$ cat src/rtl/bcd_seg_scan.sv
// bcd_seg_scan: multiplexed 7-segment driver for packed BCD digits.
// Snapshots bcd_in on load, then scans the digits one at a time. Each slot is
// SCAN_DIV clocks: one blank guard clock followed by SCAN_DIV-1 lit clocks.
//
// Optional feature macro: LEADING_ZERO_BLANK_EN
//   When defined, leading zero digits (d>0, this and every higher digit == 0)
//   are decoded as blank segments; digit 0 is never blanked.
//
// Ports:
//   clk        in   system clock, rising edge
//   reset_n    in   asynchronous active-low reset
//   bcd_in     in   packed BCD, digit d = bcd_in[4d+3:4d]
//   load       in   capture bcd_in into the snapshot on this edge
//   seg        out  {g,f,e,d,c,b,a}, active-high, registered
//   dig_en     out  one-hot digit enable, active-high, registered
//   frame_tick out  one-clock pulse when the scan index wraps to digit 0
module bcd_seg_scan #(
    parameter int unsigned NUM_DIGITS = 4,
    parameter int unsigned SCAN_DIV   = 16
) (
    input  logic                      clk,
    input  logic                      reset_n,
    input  logic [4*NUM_DIGITS-1:0]   bcd_in,
    input  logic                      load,
    output logic [6:0]                seg,
    output logic [NUM_DIGITS-1:0]     dig_en,
    output logic                      frame_tick
);

    localparam int unsigned IDX_W = (NUM_DIGITS > 1) ? $clog2(NUM_DIGITS) : 1;
    localparam int unsigned DIV_W = $clog2(SCAN_DIV);
    localparam logic [DIV_W-1:0] DIV_LAST = DIV_W'(SCAN_DIV - 1);
    localparam logic [IDX_W-1:0] IDX_LAST = IDX_W'(NUM_DIGITS - 1);

    logic [4*NUM_DIGITS-1:0] r_snap;
    logic [DIV_W-1:0]        r_div_cnt;
    logic [IDX_W-1:0]        r_idx;
    logic [6:0]              r_seg;
    logic [NUM_DIGITS-1:0]   r_dig_en;
    logic                    r_frame_tick;

    logic                    w_div_wrap;
    logic                    w_idx_last;
    logic [DIV_W-1:0]        w_div_nxt;
    logic [IDX_W-1:0]        w_idx_nxt;
    logic [3:0]              w_digit;
    logic [NUM_DIGITS-1:0]   w_onehot;
    logic [6:0]              w_seg_dec;
    logic [6:0]              w_seg_nxt;

    // BCD to {g,f,e,d,c,b,a}; non-decimal codes blank the digit
    function automatic logic [6:0] seg_decode(input logic [3:0] v);
        case (v)
            4'd0:    seg_decode = 7'h3F;
            4'd1:    seg_decode = 7'h06;
            4'd2:    seg_decode = 7'h5B;
            4'd3:    seg_decode = 7'h4F;
            4'd4:    seg_decode = 7'h66;
            4'd5:    seg_decode = 7'h6D;
            4'd6:    seg_decode = 7'h7D;
            4'd7:    seg_decode = 7'h07;
            4'd8:    seg_decode = 7'h7F;
            4'd9:    seg_decode = 7'h6F;
            default: seg_decode = 7'h00;
        endcase
    endfunction

    // Prescaler and scan index next state
    always_comb begin
        w_div_wrap = (r_div_cnt == DIV_LAST);
        w_idx_last = (r_idx == IDX_LAST);
        w_div_nxt  = w_div_wrap ? '0 : r_div_cnt + DIV_W'(1);
        w_idx_nxt  = r_idx;
        if (w_div_wrap) begin
            w_idx_nxt = w_idx_last ? '0 : r_idx + IDX_W'(1);
        end
    end

`ifdef LEADING_ZERO_BLANK_EN
    logic [NUM_DIGITS-1:0] w_blank;
    logic                  w_zero_run;
    logic                  w_blank_sel;

    // Digit d is blank when it and every more significant digit are zero
    always_comb begin
        w_blank    = '0;
        w_zero_run = 1'b1;
        for (int d = int'(NUM_DIGITS) - 1; d >= 1; d--) begin
            w_zero_run = w_zero_run & (r_snap[4*d +: 4] == 4'd0);
            w_blank[d] = w_zero_run;
        end
    end
`endif

    // Select the active digit and build the one-hot enable
    always_comb begin
        w_digit  = '0;
        w_onehot = '0;
`ifdef LEADING_ZERO_BLANK_EN
        w_blank_sel = 1'b0;
`endif
        for (int d = 0; d < int'(NUM_DIGITS); d++) begin
            if (r_idx == IDX_W'(d)) begin
                w_digit     = r_snap[4*d +: 4];
                w_onehot[d] = 1'b1;
`ifdef LEADING_ZERO_BLANK_EN
                w_blank_sel = w_blank[d];
`endif
            end
        end
    end

    always_comb begin
        w_seg_dec = seg_decode(w_digit);
`ifdef LEADING_ZERO_BLANK_EN
        w_seg_nxt = w_blank_sel ? 7'h00 : w_seg_dec;
`else
        w_seg_nxt = w_seg_dec;
`endif
    end

    // State and registered outputs; load never touches the scan timing
    always_ff @(posedge clk or negedge reset_n) begin
        if (!reset_n) begin
            r_snap       <= '0;
            r_div_cnt    <= '0;
            r_idx        <= '0;
            r_seg        <= 7'h00;
            r_dig_en     <= '0;
            r_frame_tick <= 1'b0;
        end else begin
            if (load) begin
                r_snap <= bcd_in;
            end
            r_div_cnt    <= w_div_nxt;
            r_idx        <= w_idx_nxt;
            r_seg        <= w_seg_nxt;
            // div_cnt==0 is the guard clock that separates digits
            r_dig_en     <= (r_div_cnt == '0) ? '0 : w_onehot;
            r_frame_tick <= w_div_wrap & w_idx_last;
        end
    end

    assign seg        = r_seg;
    assign dig_en     = r_dig_en;
    assign frame_tick = r_frame_tick;

endmodule

$ cat config.mk
export PLATFORM = ihp-sg13g2
export DESIGN_NAME = bcd_seg_scan
export DESIGN_NICKNAME = d
export VERILOG_FILES = /design/src/rtl/bcd_seg_scan.sv
export SDC_FILE = /design/constraint.sdc
export NUM_CORES = 1
export LEC_CHECK = 0
export BUFFER_PORTS_ARGS = -buffer_cell sg13g2_buf_4
export CAP_MARGIN = 5
export CORE_AREA = 20 20 91 94
export DETAILED_ROUTE_END_ITERATION = 8
export DIE_AREA = 0 0 111 114
export PLACE_DENSITY = 0.78
export SYNTH_ARGS = -nofsm -noshare
export SYNTH_HDL_FRONTEND = slang
export SYNTH_SLANG_ARGS = --single-unit
export TNS_END_PERCENT = 100
$ cat constraint.sdc
create_clock -name clk -period 1.3 [get_ports clk]
set_input_delay 0.065 -clock clk [delete_from_list [all_inputs] [get_ports clk]]
set_output_delay 0.065 -clock clk [all_outputs]
set_load 0.005 [all_outputs]
Word-level counts from Yosys, hierarchy flattened
Memories as Yosys holds them, arrays and structs flattened. A register that Yosys moved wholly into a read port is not among the register bits.
Cells that the tools add are included.
- register bits: 27
- memory bits (read-only): 112
- output and inout bits: 12
- word-level logic and storage cells: 27
- memories: 1
- add/sub/neg operators: 2
- equal/unequal tests: 4
- mux-type cells: 11
- bitwise logic cells: 1
- reductions and logical operators: 3
- memory list (name ; words ; width ; rd ports ; clocked after Yosys merged registers in ; wr ports ; RTL line ; text):
    (no name shown) ; 16 ; 7 ; 1 ; 1 ; 0 ; 53 ; case (v)
- operator list (cell ; count):
    $mux W4 ; 6
    $add A4 B1 Y4 const B ; 1
    $eq A2 B2 Y1 const B ; 2
    $eq A4 B4 Y1 const B ; 1
    $logic_not A4 Y1 ; 1
    $mux W1 ; 4
    $add A2 B1 Y2 const B ; 1
    $eq A2 B1 Y1 const B ; 1
    $logic_not A2 Y1 ; 1
    $mux W2 ; 1
    $and A1 B1 Y1 ; 1
    $logic_not A1 Y1 ; 1

Logic depth before layout (Yosys ltp)
Gate-level depths: netlist (run 1).
- word-level depth: 5
- depth in mapped cells: 5
- mapped depth without buffers: 4

Least setup slack after synthesis (run 1)
Ideal clock, no wire load.
- path type: reg-to-reg
- from: register r_idx[0]
- to: register r_seg[3] (netlist: seg[3])
- arrival time: 0.881 ns
- setup slack: 0.297 ns
- cell stages (with the launch flop): 6
- path buffers: 1
- period minus slack after synthesis: 1.003 ns
- cell sequence: dfrbpq_1 > buf_16 > mux4_1 > nor2b_1 > a22oi_1 > nor2b_1
- cells in the longest elaborated chain, start to end: 5
- elaborated cells between the ends (all ways): 8
- RTL lines (element ; RTL line ; text):
    from (decl) ; 37 ; logic [IDX_W-1:0] r_idx;
    from (signal assigned) ; 136 ; r_idx <= w_idx_nxt;
    $logic_not A2 Y1 ; 103 ; if (r_idx == IDX_W'(d)) begin
    $mux W4 (3 in series) ; 103 ;
    $mux W4 (*) ; 103 ;
    to (decl) ; 38 ; logic [6:0] r_seg;
Every way passes the cells marked *; elsewhere a longest branch is shown, timed or not.
A chain may end at the register's enable or synchronous reset.

Worst setup path after layout (run 1)
- from: register r_idx[0]
- to: register r_seg[6] (netlist: seg[6])
Same word-level chain as after synthesis.

==> results.rst, run 1 <==
.. list-table::
   :header-rows: 1

   * - Metric
     - Value
   * - Outcome
     - finished, final reports clean
   * - Seq/Total Area, Yosys
     - 65.2%
   * - Worst Hold Class
     - in2reg
   * - Boundary Pins
     - 31
   * - Power share of the clock group
     - 22.6%
   * - Pins over their fanout limit
     - 0
   * - Number of hold-slack violations in the final timing report
     - 0
   * - Fraction of power spent switching nets
     - 14.6%
   * - Maximum clock frequency
     - 880 MHz
   * - Critical hold path startpoint
     - bcd_in[2]
   * - Summed negative setup slack over all endpoints
     - 0 ps
   * - Post-detailed-route count of antenna-violating nets
     - 0
   * - Worst-path maximum fanout
     - 8
   * - Share of the clock period used by the worst path
     - 87.4%
   * - CTS clock-pin slew for the worst setup and hold paths
     - 40 ps
   * - Kind of cell adding the most delay to the critical path
     - multiplexers
   * - HPWL Detailed
     - 2.95 mm
   * - Die Footprint
     - 12700 sq um
   * - Initial core utilization
     - 53.3%
   * - Synth cell types
     - 22
   * - Syn Std Cell Area
     - 2560 sq um
   * - Count of H-tree levels built during CTS
     - 3
   * - Power spent charging and discharging nets
     - 0.319 mW
   * - Cells along the critical path
     - mux4_1 > o21ai_1 > nand2_1 > a21oi_1
   * - Tot GR Track Use
     - 4.52%
   * - Metal3 wire length
     - 1.72 mm
   * - Normalized max-slew margin
     - 86.1%
   * - Category of the critical setup timing path
     - reg2reg
   * - Buffer and inverter count on the worst path
     - 0
   * - # fillers
     - 228
   * - Number of max-slew violations in the final report
     - 0
   * - Number of buffers created by CTS
     - 9
   * - Number of DRC violations after detailed-routing iteration 0
     - 48
   * - Minimum setup slack in the final design
     - 164 ps
   * - Setup Skew
     - 1.12 ps
   * - Well-Tap Cells
     - 0
   * - Final antenna diode count
     - 0
   * - Unrepaired setup endpoints after global routing
     - no
   * - Endpoint type of the worst setup path
     - register
   * - Slew at the pin closest to its max-slew limit
     - 349 ps
   * - TritonCTS Sinks
     - 34
   * - Number of warning messages in the yosys log
     - 1
   * - DR vias/cell
     - 5.79
   * - Worst Path Required
     - 1380 ps
   * - TritonCTS clock tree
     - done
   * - Number of post-CTS setup repair buffers
     - 0
   * - Buffer cell driving the clock tree root
     - buf_4
   * - Wire per inst
     - 25.0 um
   * - Crit path DAT
     - 1220 ps
   * - Post-cts hold buffer count
     - 0
   * - Number of global-route vias before repair
     - 937
   * - Cell with the biggest individual delay on the critical path
     - mux4_1
   * - Area Overhead vs Synth
     - 23.3%
   * - Chip Height
     - 114 um
   * - R2R Path Start
     - r_idx[0]$_DFFE_PN0P_
   * - Detailed-route DRC error count
     - 0
   * - Stage delay of the slowest cell on the critical path
     - 370 ps
   * - Placeable core area
     - 4800 sq um
   * - Synthesis-stage register bit count
     - 34
   * - GRT Residual Overflow
     - 0
   * - Worst Setup SP
     - r_idx[0]$_DFFE_PN0P_
   * - Worst-Skew Late Latency
     - 210 ps
   * - Number of placement rows
     - 18
   * - Element type at the critical path start
     - register
   * - Wire length of the first global-routing pass
     - 5.98 mm
   * - Worst ir drop on vdd
     - 18.9 mV
   * - Wl on Metal2
     - 1.95 mm
   * - Combinational group share of total power
     - 8.5%
   * - Quantity of I/O buffers inserted on ports
     - 30
   * - Fraction of layout instances using a drive strength above 1
     - 26.2%
   * - Synthesized instance count
     - 99
   * - Number of antenna violations at the first check in global routing
     - 0
   * - Max-cap check violation count
     - 0
   * - Vias post-DR
     - 862
   * - Horizontal die dimension
     - 111 um
   * - Post-Synthesis Net Count
     - 118
   * - Core occupancy in the finished layout
     - 65.6%
   * - Cell-internal power
     - 1.87 mW
   * - Final min period
     - 1140 ps
   * - Power density of the placed cells
     - 695 nW/um^2
   * - Final RePlAce weighted congestion
     - 0.534
   * - Buffer depth of the longest clock path
     - 2
   * - Routed length on Metal4
     - 59 um
   * - Pin count of the biggest net entering global routing
     - 9
   * - Mean cell area of the mapped netlist
     - 25.8 sq um
   * - Number of endpoints failing setup at the final stage
     - 0
   * - Post-cts gate resize count
     - 0
   * - Leakage component of the power
     - 126 nW
   * - Count of TritonRoute iterations in the first routing pass
     - 4
   * - Post-place setup slack
     - 174 ps
   * - Routed WL
     - 3.73 mm
   * - Flop pwr share
     - 68.9%
   * - Final #Nets
     - 164
-- cells by family after synthesis --
group	after synthesis	share of synthesized area, %
xor+xnor	5	2.84
flops	34	65.2
mux	20	17.3
buf+inv	9	3.76
compound gates	7	2.84
simple gates	24	8.09
-- power groups by stage --
stage | clock network (mW) | logic [mW] | registers (mW)
2_1_floorplan | 0 | 0.0857 | 1.52
3_3_place_gp | 0 | 0.182 | 1.52
3_5_place_dp | 0 | 0.189 | 1.52
4_1_cts | 0.512 | 0.190 | 1.51
5_1_grt | 0.552 | 0.204 | 1.51
6_report | 0.494 | 0.186 | 1.51
-- per-stage QoR --
stage	std cells	cell area, sq um	total power, mW	hold WS [ps]
after floorplan	99	2560	1.60	162
after global placement	134	2990	1.70	260
after detailed placement	134	2990	1.71	260
after CTS	149	3150	2.21	31.9
after global routing	149	3150	2.27	16.6
final	149	3150	2.19	40.0
-- layout make-up --
class,count,area [sq um],area share (%)
clock inverters,6,32.7,1.04
flip-flops and latches,34,1670,52.8
inverters,5,27.2,0.864
repair buffers,39,501,15.9
multi-input cells,56,795,25.2
clock buffers,9,131,4.15
-- cell usage after synthesis (all sizes together) --
library cell	number	area share [%]
dfrbpq	34	65
mux2	16	11
inv	5	1.1
buf	4	2.7
mux4	4	6.0
nand2	4	1.1
nor2	4	1.1
nor2b	4	1.4
nor3	4	1.4
xnor2	4	2.3
o21ai	3	1.1
a22oi	2	0.85
and2	2	0.71
nand2b	2	0.71
nand3	2	0.71
a21oi	1	0.35
a221oi	1	0.57
nand4	1	0.43
nor4	1	0.43
xor2	1	0.57
-- state kept, by name (all words and copies together) (netlist names) --
| signal | flops |
|---|---|
| dig_en | 4 |
| frame_tick | 1 |
| r_div_cnt | 4 |
| r_idx | 2 |
| r_snap | 16 |
| seg | 7 |
-- cells in the final DEF, fill, tap and decap left out, drive strengths merged --
| master | instances |
|---|---|
| inv | 11 |
| and2 | 2 |
| nor2 | 4 |
| nand2b | 2 |
| mux2 | 16 |
| xnor2 | 4 |
| a21oi | 1 |
| nor2b | 4 |
| xor2 | 1 |
| a22oi | 2 |
| nand2 | 4 |
| nor3 | 4 |
| nor4 | 1 |
| buf | 48 |
| nand4 | 1 |
| mux4 | 4 |
| nand3 | 2 |
| a221oi | 1 |
| dfrbpq | 34 |
| o21ai | 3 |
-- metal layers --
metal   vias up  share of wire, %  global-route usage [%]
Metal3       16                46                    7.21
Metal5        -                 0                       0
Metal4        0               1.6                       0
Metal2      372                52                    11.5
Metal1      474                 -                       -
-- worst paths after layout --
kind,slack (ps),to,cells past startpoint
worst max-delay path,160,seg[6]$_DFF_PN0_,4
worst min-delay path,40,r_snap[2]$_DFFE_PN0P_,2
worst max register to register,160,seg[6]$_DFF_PN0_,4
worst min register to register,310,r_div_cnt[3]$_DFF_PN0_,1
max in group asynchronous,830,dig_en[1]$_DFF_PN0_,3
min in group asynchronous,60,r_snap[12]$_DFFE_PN0P_,1
No activity file was read; power rests on OpenSTA's default activity.
==> run 2: changes to the inputs <==
--- a/config.mk
+++ b/config.mk
@@ -7,10 +7,10 @@
 export LEC_CHECK = 0
 export BUFFER_PORTS_ARGS = -buffer_cell sg13g2_buf_4
 export CAP_MARGIN = 5
-export CORE_AREA = 20 20 91 94
+export CORE_AREA = 20 20 93 96
 export DETAILED_ROUTE_END_ITERATION = 8
-export DIE_AREA = 0 0 111 114
-export PLACE_DENSITY = 0.78
+export DIE_AREA = 0 0 113 116
+export PLACE_DENSITY = 0.74
 export SYNTH_ARGS = -nofsm -noshare
 export SYNTH_HDL_FRONTEND = slang
 export SYNTH_SLANG_ARGS = --single-unit
==> run 2 against run 1 <==
  * Utilization fell by 5.1 points
  * Design area hardly changed
  * Sequential share of layout area about the same
  * First-iteration DRC count down 54%
  * Die area is 3.6% higher
  * Non-clock buffer count unchanged
  * Critical path type unchanged
  * Largest cell class unchanged
  * Largest power group unchanged
  * Highest routed layer unchanged
==> results.rst, run 2 (synthesized netlist as in run 1, its figures left out) <==
.. list-table::
   :header-rows: 1

   * - Metric
     - Value
   * - Outcome
     - finished, final reports clean
   * - Element type at the critical path start
     - register
   * - Worst-Skew Late Latency
     - 220 ps
   * - Normalized max-slew margin
     - 87.9%
   * - Slack of the worst reg-to-reg path
     - 180 ps
   * - Number of endpoints failing setup at the final stage
     - 0
   * - Core occupancy in the finished layout
     - 60.6%
   * - Maximum clock frequency
     - 892 MHz
   * - Post-cts hold buffer count
     - 0
   * - Count of TritonRoute iterations in the first routing pass
     - 4
   * - Number of DRC violations after detailed-routing iteration 0
     - 22
   * - Horizontal die dimension
     - 113 um
   * - TritonCTS clock tree
     - done
   * - Number of placement rows
     - 19
   * - # fillers
     - 249
   * - Number of cells on the worst hold path
     - 2
   * - Endpoint of the worst-slack reg-to-reg timing path
     - seg[6]$_DFF_PN0_
   * - Summed negative setup slack over all endpoints
     - 0 ps
   * - Setup Skew
     - 2.82 ps
   * - Initial core utilization
     - 49.1%
   * - Worst reg-to-reg path cell count
     - 4
   * - TritonCTS Sinks
     - 34
   * - Flip-flop count of the largest register after layout
     - 16
   * - Quantity of I/O buffers inserted on ports
     - 30
   * - Post-detailed-route count of antenna-violating nets
     - 0
   * - DR vias/cell
     - 5.76
   * - Post-cts gate resize count
     - 0
   * - Number of max-slew violations in the final report
     - 0
   * - Buffer depth of the longest clock path
     - 2
   * - Number of antenna violations at the first check in global routing
     - 0
   * - Category of the critical setup timing path
     - reg2reg
   * - Power density of the placed cells
     - 698 nW/um^2
   * - Final #Nets
     - 164
   * - Chip Height
     - 116 um
   * - Boundary Pins
     - 31
   * - Max-cap check violation count
     - 0
   * - Number of hold-slack violations in the final timing report
     - 0
   * - Most common cell after layout, fill and taps aside
     - buf_4
   * - Slew at the pin closest to its max-slew limit
     - 304 ps
   * - Number of post-CTS setup repair buffers
     - 0
   * - Well-Tap Cells
     - 0
   * - Pins over their fanout limit
     - 0
   * - Share of the clock period used by the worst path
     - 86.3%
   * - Leakage component of the power
     - 153 nW
   * - Worst Hold Class
     - in2reg
   * - Endpoint of the worst hold path
     - r_snap[8]$_DFFE_PN0P_
   * - Crit path DAT
     - 1210 ps
   * - Endpoint type of the worst setup path
     - register
   * - CTS clock-pin slew for the worst setup and hold paths
     - 40 ps
   * - Worst-path maximum fanout
     - 8
   * - Placeable core area
     - 5210 sq um
   * - Worst Setup SP
     - r_idx[0]$_DFFE_PN0P_
   * - Count of H-tree levels built during CTS
     - 3
   * - Number of buffers created by CTS
     - 9
   * - Most flop-heavy register
     - r_snap
   * - Commonest cells after routing, fill and taps aside
     - 39 x buf_4, 34 x dfrbpq_1, 16 x mux2_1
   * - Die Footprint
     - 13100 sq um
   * - Detailed-route DRC error count
     - 0
   * - Tot GR Track Use
     - 4.45%
   * - Final antenna diode count
     - 0
   * - Pin count of the biggest net entering global routing
     - 9
   * - Wire length of the first global-routing pass
     - 6.17 mm
   * - Final RePlAce weighted congestion
     - 0.521
   * - Area Overhead vs Synth
     - 23.3%
   * - R2R Path Start
     - r_idx[0]$_DFFE_PN0P_
   * - Wire per inst
     - 25.0 um
   * - Critical hold path startpoint
     - bcd_in[8]
   * - HPWL Detailed
     - 2.98 mm
   * - Routed WL
     - 3.72 mm
   * - Vias post-DR
     - 858
   * - Worst Path Required
     - 1390 ps
   * - Buffer cell driving the clock tree root
     - buf_4
   * - GRT Residual Overflow
     - 0
   * - Fraction of layout instances using a drive strength above 1
     - 26.8%
   * - Final min period
     - 1120 ps
   * - Number of global-route vias before repair
     - 978
   * - Unrepaired setup endpoints after global routing
     - no
   * - Worst ir drop on vdd
     - 7.64 mV
## run 2: power breakdown
part / switching, mW / internal, mW
Combinational: 0.0672 / 0.119
Clock: 0.239 / 0.267
Sequential: 0.0239 / 1.48
Total: 0.330 / 1.87
## run 2: worst max path at each step
stage / endpoint / cells past startpoint / slack (ps)
after detailed placement: seg[6]$_DFF_PN0_ / 4 / 180
after global placement: seg[6]$_DFF_PN0_ / 4 / 240
after global routing: seg[6]$_DFF_PN0_ / 4 / 90
final: seg[6]$_DFF_PN0_ / 4 / 180
after floorplan: seg[3]$_DFF_PN0_ / 5 / 300
after CTS: seg[6]$_DFF_PN0_ / 4 / 160
## run 2: layer usage
layer,global-route usage [%],wire length (um)
Metal2,10.2,1850
Metal3,7.80,1830
Metal4,0,43
Metal5,0,0
## run 2: stage by stage
| stage | area [sq um] | instances | hold slack [ps] | worst slack [ps] | total power [mW] |
|---|---|---|---|---|---|
| after floorplan | 2560 | 99 | 162 | 297 | 1.60 |
| after detailed placement | 2990 | 134 | 260 | 183 | 1.71 |
| after CTS | 3150 | 149 | 30.6 | 158 | 2.22 |
| after global placement | 2990 | 134 | 260 | 238 | 1.71 |
| final | 3150 | 149 | 36.4 | 178 | 2.20 |
| after global routing | 3150 | 149 | 13.5 | 88.1 | 2.28 |
## run 2: final cells by class
class / instances / area (sq um) / share of cell area, %
Inverter: 5 / 27.2 / 0.863
Clock inverter: 6 / 32.7 / 1.04
Multi-Input combinational cell: 56 / 795 / 25.2
Sequential cell: 34 / 1670 / 52.8
Timing Repair Buffer: 39 / 503 / 15.9
Clock buffer: 9 / 131 / 4.14
## run 2: worst max-delay path: stages (launching register included)
cell and delay, ps:
dfrbpq_1 300, mux4_1 370, o21ai_1 150, nand2_1 100, a21oi_1 80
==> run 3: changes to the inputs <==
--- a/config.mk
+++ b/config.mk
@@ -5,12 +5,13 @@
 export SDC_FILE = /design/constraint.sdc
 export NUM_CORES = 1
 export LEC_CHECK = 0
+export ABC_AREA = 1
 export BUFFER_PORTS_ARGS = -buffer_cell sg13g2_buf_4
 export CAP_MARGIN = 5
-export CORE_AREA = 20 20 93 96
+export CORE_AREA = 20 20 97 100
 export DETAILED_ROUTE_END_ITERATION = 8
-export DIE_AREA = 0 0 113 116
-export PLACE_DENSITY = 0.74
+export DIE_AREA = 0 0 117 120
+export PLACE_DENSITY = 0.72
 export SYNTH_ARGS = -nofsm -noshare
 export SYNTH_HDL_FRONTEND = slang
 export SYNTH_SLANG_ARGS = --single-unit
==> run 3 against run 2 <==
  * Die area rose by 7.1%
  * Register-to-register slack barely moved
  * Synthesized cell count rose by 66%
  * Sequential share of layout area fell by 4.6 points
  * Power fell by 0.65%
  * Combinational power rose by 4%
  * Count of clock-buffer cells in the layout did not move
  * Largest power group unchanged
  * Highest routed layer is now Metal5
==> results.rst, run 3 <==
.. list-table::
   :header-rows: 1

   * - Metric
     - Value
   * - Endpoint of the worst-slack reg-to-reg timing path
     - seg[3]$_DFF_PN0_
   * - Post-Synthesis Net Count
     - 183
   * - Number of warning messages in the yosys log
     - 1
   * - Area share of the largest cell type after synthesis
     - 58.9%
   * - Number of placement rows
     - 20
   * - Chip Height
     - 120 um
   * - Commonest cells after routing, fill and taps aside
     - 39 x buf_4, 34 x dfrbpq_1, 26 x inv_1
   * - GRT Residual Overflow
     - 0
   * - Critical hold path startpoint
     - bcd_in[2]
   * - Summed negative setup slack over all endpoints
     - 0 ps
   * - Fraction of power spent switching nets
     - 15.2%
   * - Vias post-DR
     - 1149
   * - Wl on Metal2
     - 2.38 mm
   * - Boundary Pins
     - 31
   * - Combinational group share of total power
     - 8.9%
   * - Tot GR Track Use
     - 4.77%
   * - Mean cell area of the mapped netlist
     - 17.2 sq um
   * - CTS clock-pin slew for the worst setup and hold paths
     - 40 ps
   * - Area Overhead vs Synth
     - 22.0%
   * - Buffer cell driving the clock tree root
     - buf_4
   * - Power density of the placed cells
     - 633 nW/um^2
   * - Slew at the pin closest to its max-slew limit
     - 313 ps
   * - Final antenna diode count
     - 0
   * - Kind of cell adding the most delay to the critical path
     - simple AND/OR/NAND/NOR gates
   * - Synthesized instance count
     - 164
   * - Most frequently used cell type in the post-synthesis netlist
     - dfrbpq_1
   * - Synthesis-stage register bit count
     - 34
   * - Stage delay of the slowest cell on the critical path
     - 260 ps
   * - Crit path DAT
     - 1210 ps
   * - Maximum clock frequency
     - 899 MHz
   * - Number of endpoints failing setup at the final stage
     - 0
   * - Seq/Total Area, Yosys
     - 58.9%
   * - TritonCTS clock tree
     - done
   * - Die Footprint
     - 14000 sq um
   * - Number of antenna violations at the first check in global routing
     - 0
   * - Placeable core area
     - 5810 sq um
   * - Flop pwr share
     - 68.6%
   * - HPWL Detailed
     - 3.62 mm
   * - Synth cell types
     - 20
   * - Well-Tap Cells
     - 0
   * - Element type at the critical path start
     - register
   * - Worst-Skew Late Latency
     - 210 ps
   * - Power spent charging and discharging nets
     - 0.332 mW
   * - R2R Path Start
     - r_idx[0]$_DFFE_PN0P_
   * - Routed WL
     - 4.46 mm
   * - # fillers
     - 321
   * - Buffer and inverter count on the worst path
     - 1
   * - Setup Skew
     - 3.61 ps
   * - Buffer depth of the longest clock path
     - 2
   * - Category of the critical setup timing path
     - reg2reg
   * - Number of cells on the worst hold path
     - 3
   * - Post-cts gate resize count
     - 0
   * - Post-Route Hold Slack
     - 12.6 ps
   * - Top cells by area in the synthesized netlist
     - dfrbpq_1 59%, nand2_1 6.2%, nor2_1 5.6%
   * - Library cell with the largest summed area after synthesis
     - dfrbpq_1
   * - Cell-internal power
     - 1.85 mW
   * - Final #Nets
     - 231
   * - Number of DRC violations after detailed-routing iteration 0
     - 61
   * - Most frequently used flop master after synthesis
     - dfrbpq_1
   * - Cell with the biggest individual delay on the critical path
     - dfrbpq_1
   * - Horizontal die dimension
     - 117 um
   * - Worst reg-to-reg path cell count
     - 9
   * - Core occupancy in the finished layout
     - 59.4%
   * - Unrepaired setup endpoints after global routing
     - no
   * - Normalized max-slew margin
     - 87.5%
   * - DR vias/cell
     - 5.32
   * - Worst Hold Class
     - in2reg
   * - Quantity of I/O buffers inserted on ports
     - 30
   * - Highest Signal Layer
     - Metal5
   * - Number of buffers created by CTS
     - 9
   * - Number of max-slew violations in the final report
     - 0
   * - TritonCTS Sinks
     - 34
   * - Cells along the critical path
     - inv_1 > nand3_1 > nand2_1 > nor2_2 > nand2_1 > nand2_1 > nand2_1 > nor2b_1 > nor2b_1
   * - Count of TritonRoute iterations in the first routing pass
     - 4
   * - Leakage component of the power
     - 167 nW
   * - Wire per inst
     - 20.6 um
   * - Most flop-heavy register
     - r_snap
   * - Wire length of the first global-routing pass
     - 7.27 mm
   * - Routed length on Metal4
     - 113 um
   * - Endpoint of the worst hold path
     - r_snap[2]$_DFFE_PN0P_
   * - Worst-path maximum fanout
     - 6
   * - Outcome
     - finished, final reports clean
   * - Share of the clock period used by the worst path
     - 85.6%
   * - Number of standard cells in the layout, taps in and fillers out
     - 216
   * - CP most frequent cell
     - nand2_1
   * - Syn Std Cell Area
     - 2830 sq um
   * - Pin count of the biggest net entering global routing
     - 9
   * - Worst ir drop on vdd
     - 5.77 mV
   * - Number of hold-slack violations in the final timing report
     - 0
   * - Fraction of layout instances using a drive strength above 1
     - 23.6%
   * - Count of placed standard cells including taps
     - 198
   * - Detailed-route DRC error count
     - 0
   * - Number of global-route vias before repair
     - 1182
   * - Initial core utilization
     - 48.7%
   * - Slack of the worst reg-to-reg path
     - 190 ps
   * - Power share of the clock group
     - 22.5%
   * - Metal3 wire length
     - 1.96 mm
   * - Most common cell after layout, fill and taps aside
     - buf_4
   * - Pins over their fanout limit
     - 0
   * - Worst Path Required
     - 1400 ps
   * - Flip-flop count of the largest register after layout
     - 16
   * - Endpoint type of the worst setup path
     - register
   * - Final RePlAce weighted congestion
     - 0.492
   * - Final min period
     - 1110 ps
   * - Most instantiated cells after synthesis
     - 34 x dfrbpq_1, 24 x nand2_1, 22 x nor2_1
   * - Max-cap check violation count
     - 0
   * - Post-detailed-route count of antenna-violating nets
     - 0
   * - Count of H-tree levels built during CTS
     - 3
-- run 3: worst max-delay path by stage --
stage	startpoint	end	slack, ps	depth (start not counted)
floorplan	r_idx[1]$_DFFE_PN0P_	seg[3]$_DFF_PN0_	390	10
global placement	r_idx[1]$_DFFE_PN0P_	seg[6]$_DFF_PN0_	270	8
detailed placement	r_idx[0]$_DFFE_PN0P_	seg[3]$_DFF_PN0_	220	9
CTS	r_idx[0]$_DFFE_PN0P_	seg[3]$_DFF_PN0_	210	9
global route	r_idx[0]$_DFFE_PN0P_	seg[3]$_DFF_PN0_	70	9
finish	r_idx[0]$_DFFE_PN0P_	seg[3]$_DFF_PN0_	190	9
-- run 3: cells by family after synthesis --
family	count (synthesis)	synth area share (%)
AND/OR/NAND/NOR	72	20.8
flip-flops	34	58.9
XOR/XNOR	4	2.05
multiplexers	5	3.21
AO/OA/AOI/OAI	23	7.76
buffers and inverters	26	7.31
-- run 3: cell type report --
type | instances | area, sq um | area share, %
Sequential cell | 34 | 1670 | 48.3
Multi-Input combinational cell | 104 | 956 | 27.7
Timing Repair Buffer | 42 | 550 | 15.9
Clock buffer | 9 | 131 | 3.79
Clock inverter | 6 | 32.7 | 0.946
Inverter | 21 | 116 | 3.36
-- run 3: per-layer routing --
layer	global-route usage (%)	up-vias
Metal1	-	650
Metal2	12.3	476
Metal3	7.46	21
Metal4	0	2
Metal5	0	-
-- run 3: what timing repair did --
action / CTS / global route
endpoints found under the hold margin: 0 / 3
hold buffers: 0 / 3
setup buffers: 0 / 0
-- run 3: worst reg2reg max path, stage by stage (launching register included) --
cell,delay [ps]
dfrbpq_1,260
inv_1,130
nand3_1,70
nand2_1,90
nor2_2,160
nand2_1,80
nand2_1,50
nand2_1,60
nor2b_1,60
nor2b_1,30
-- run 3: power by group through the flow --
stage,clock [mW],combinational [mW],sequential [mW]
floorplan,0,0.0845,1.51
global placement,0,0.187,1.51
detailed placement,0,0.191,1.51
CTS,0.508,0.191,1.50
global route,0.550,0.217,1.50
finish,0.493,0.194,1.50
-- run 3: through the flow --
stage / area [sq um] / power (mW) / setup slack [ps]
3_5_place_dp: 3240 / 1.70 / 221
2_1_floorplan: 2830 / 1.59 / 390
6_report: 3450 / 2.19 / 188
4_1_cts: 3400 / 2.20 / 206
5_1_grt: 3450 / 2.27 / 67.7
3_3_place_gp: 3240 / 1.70 / 271
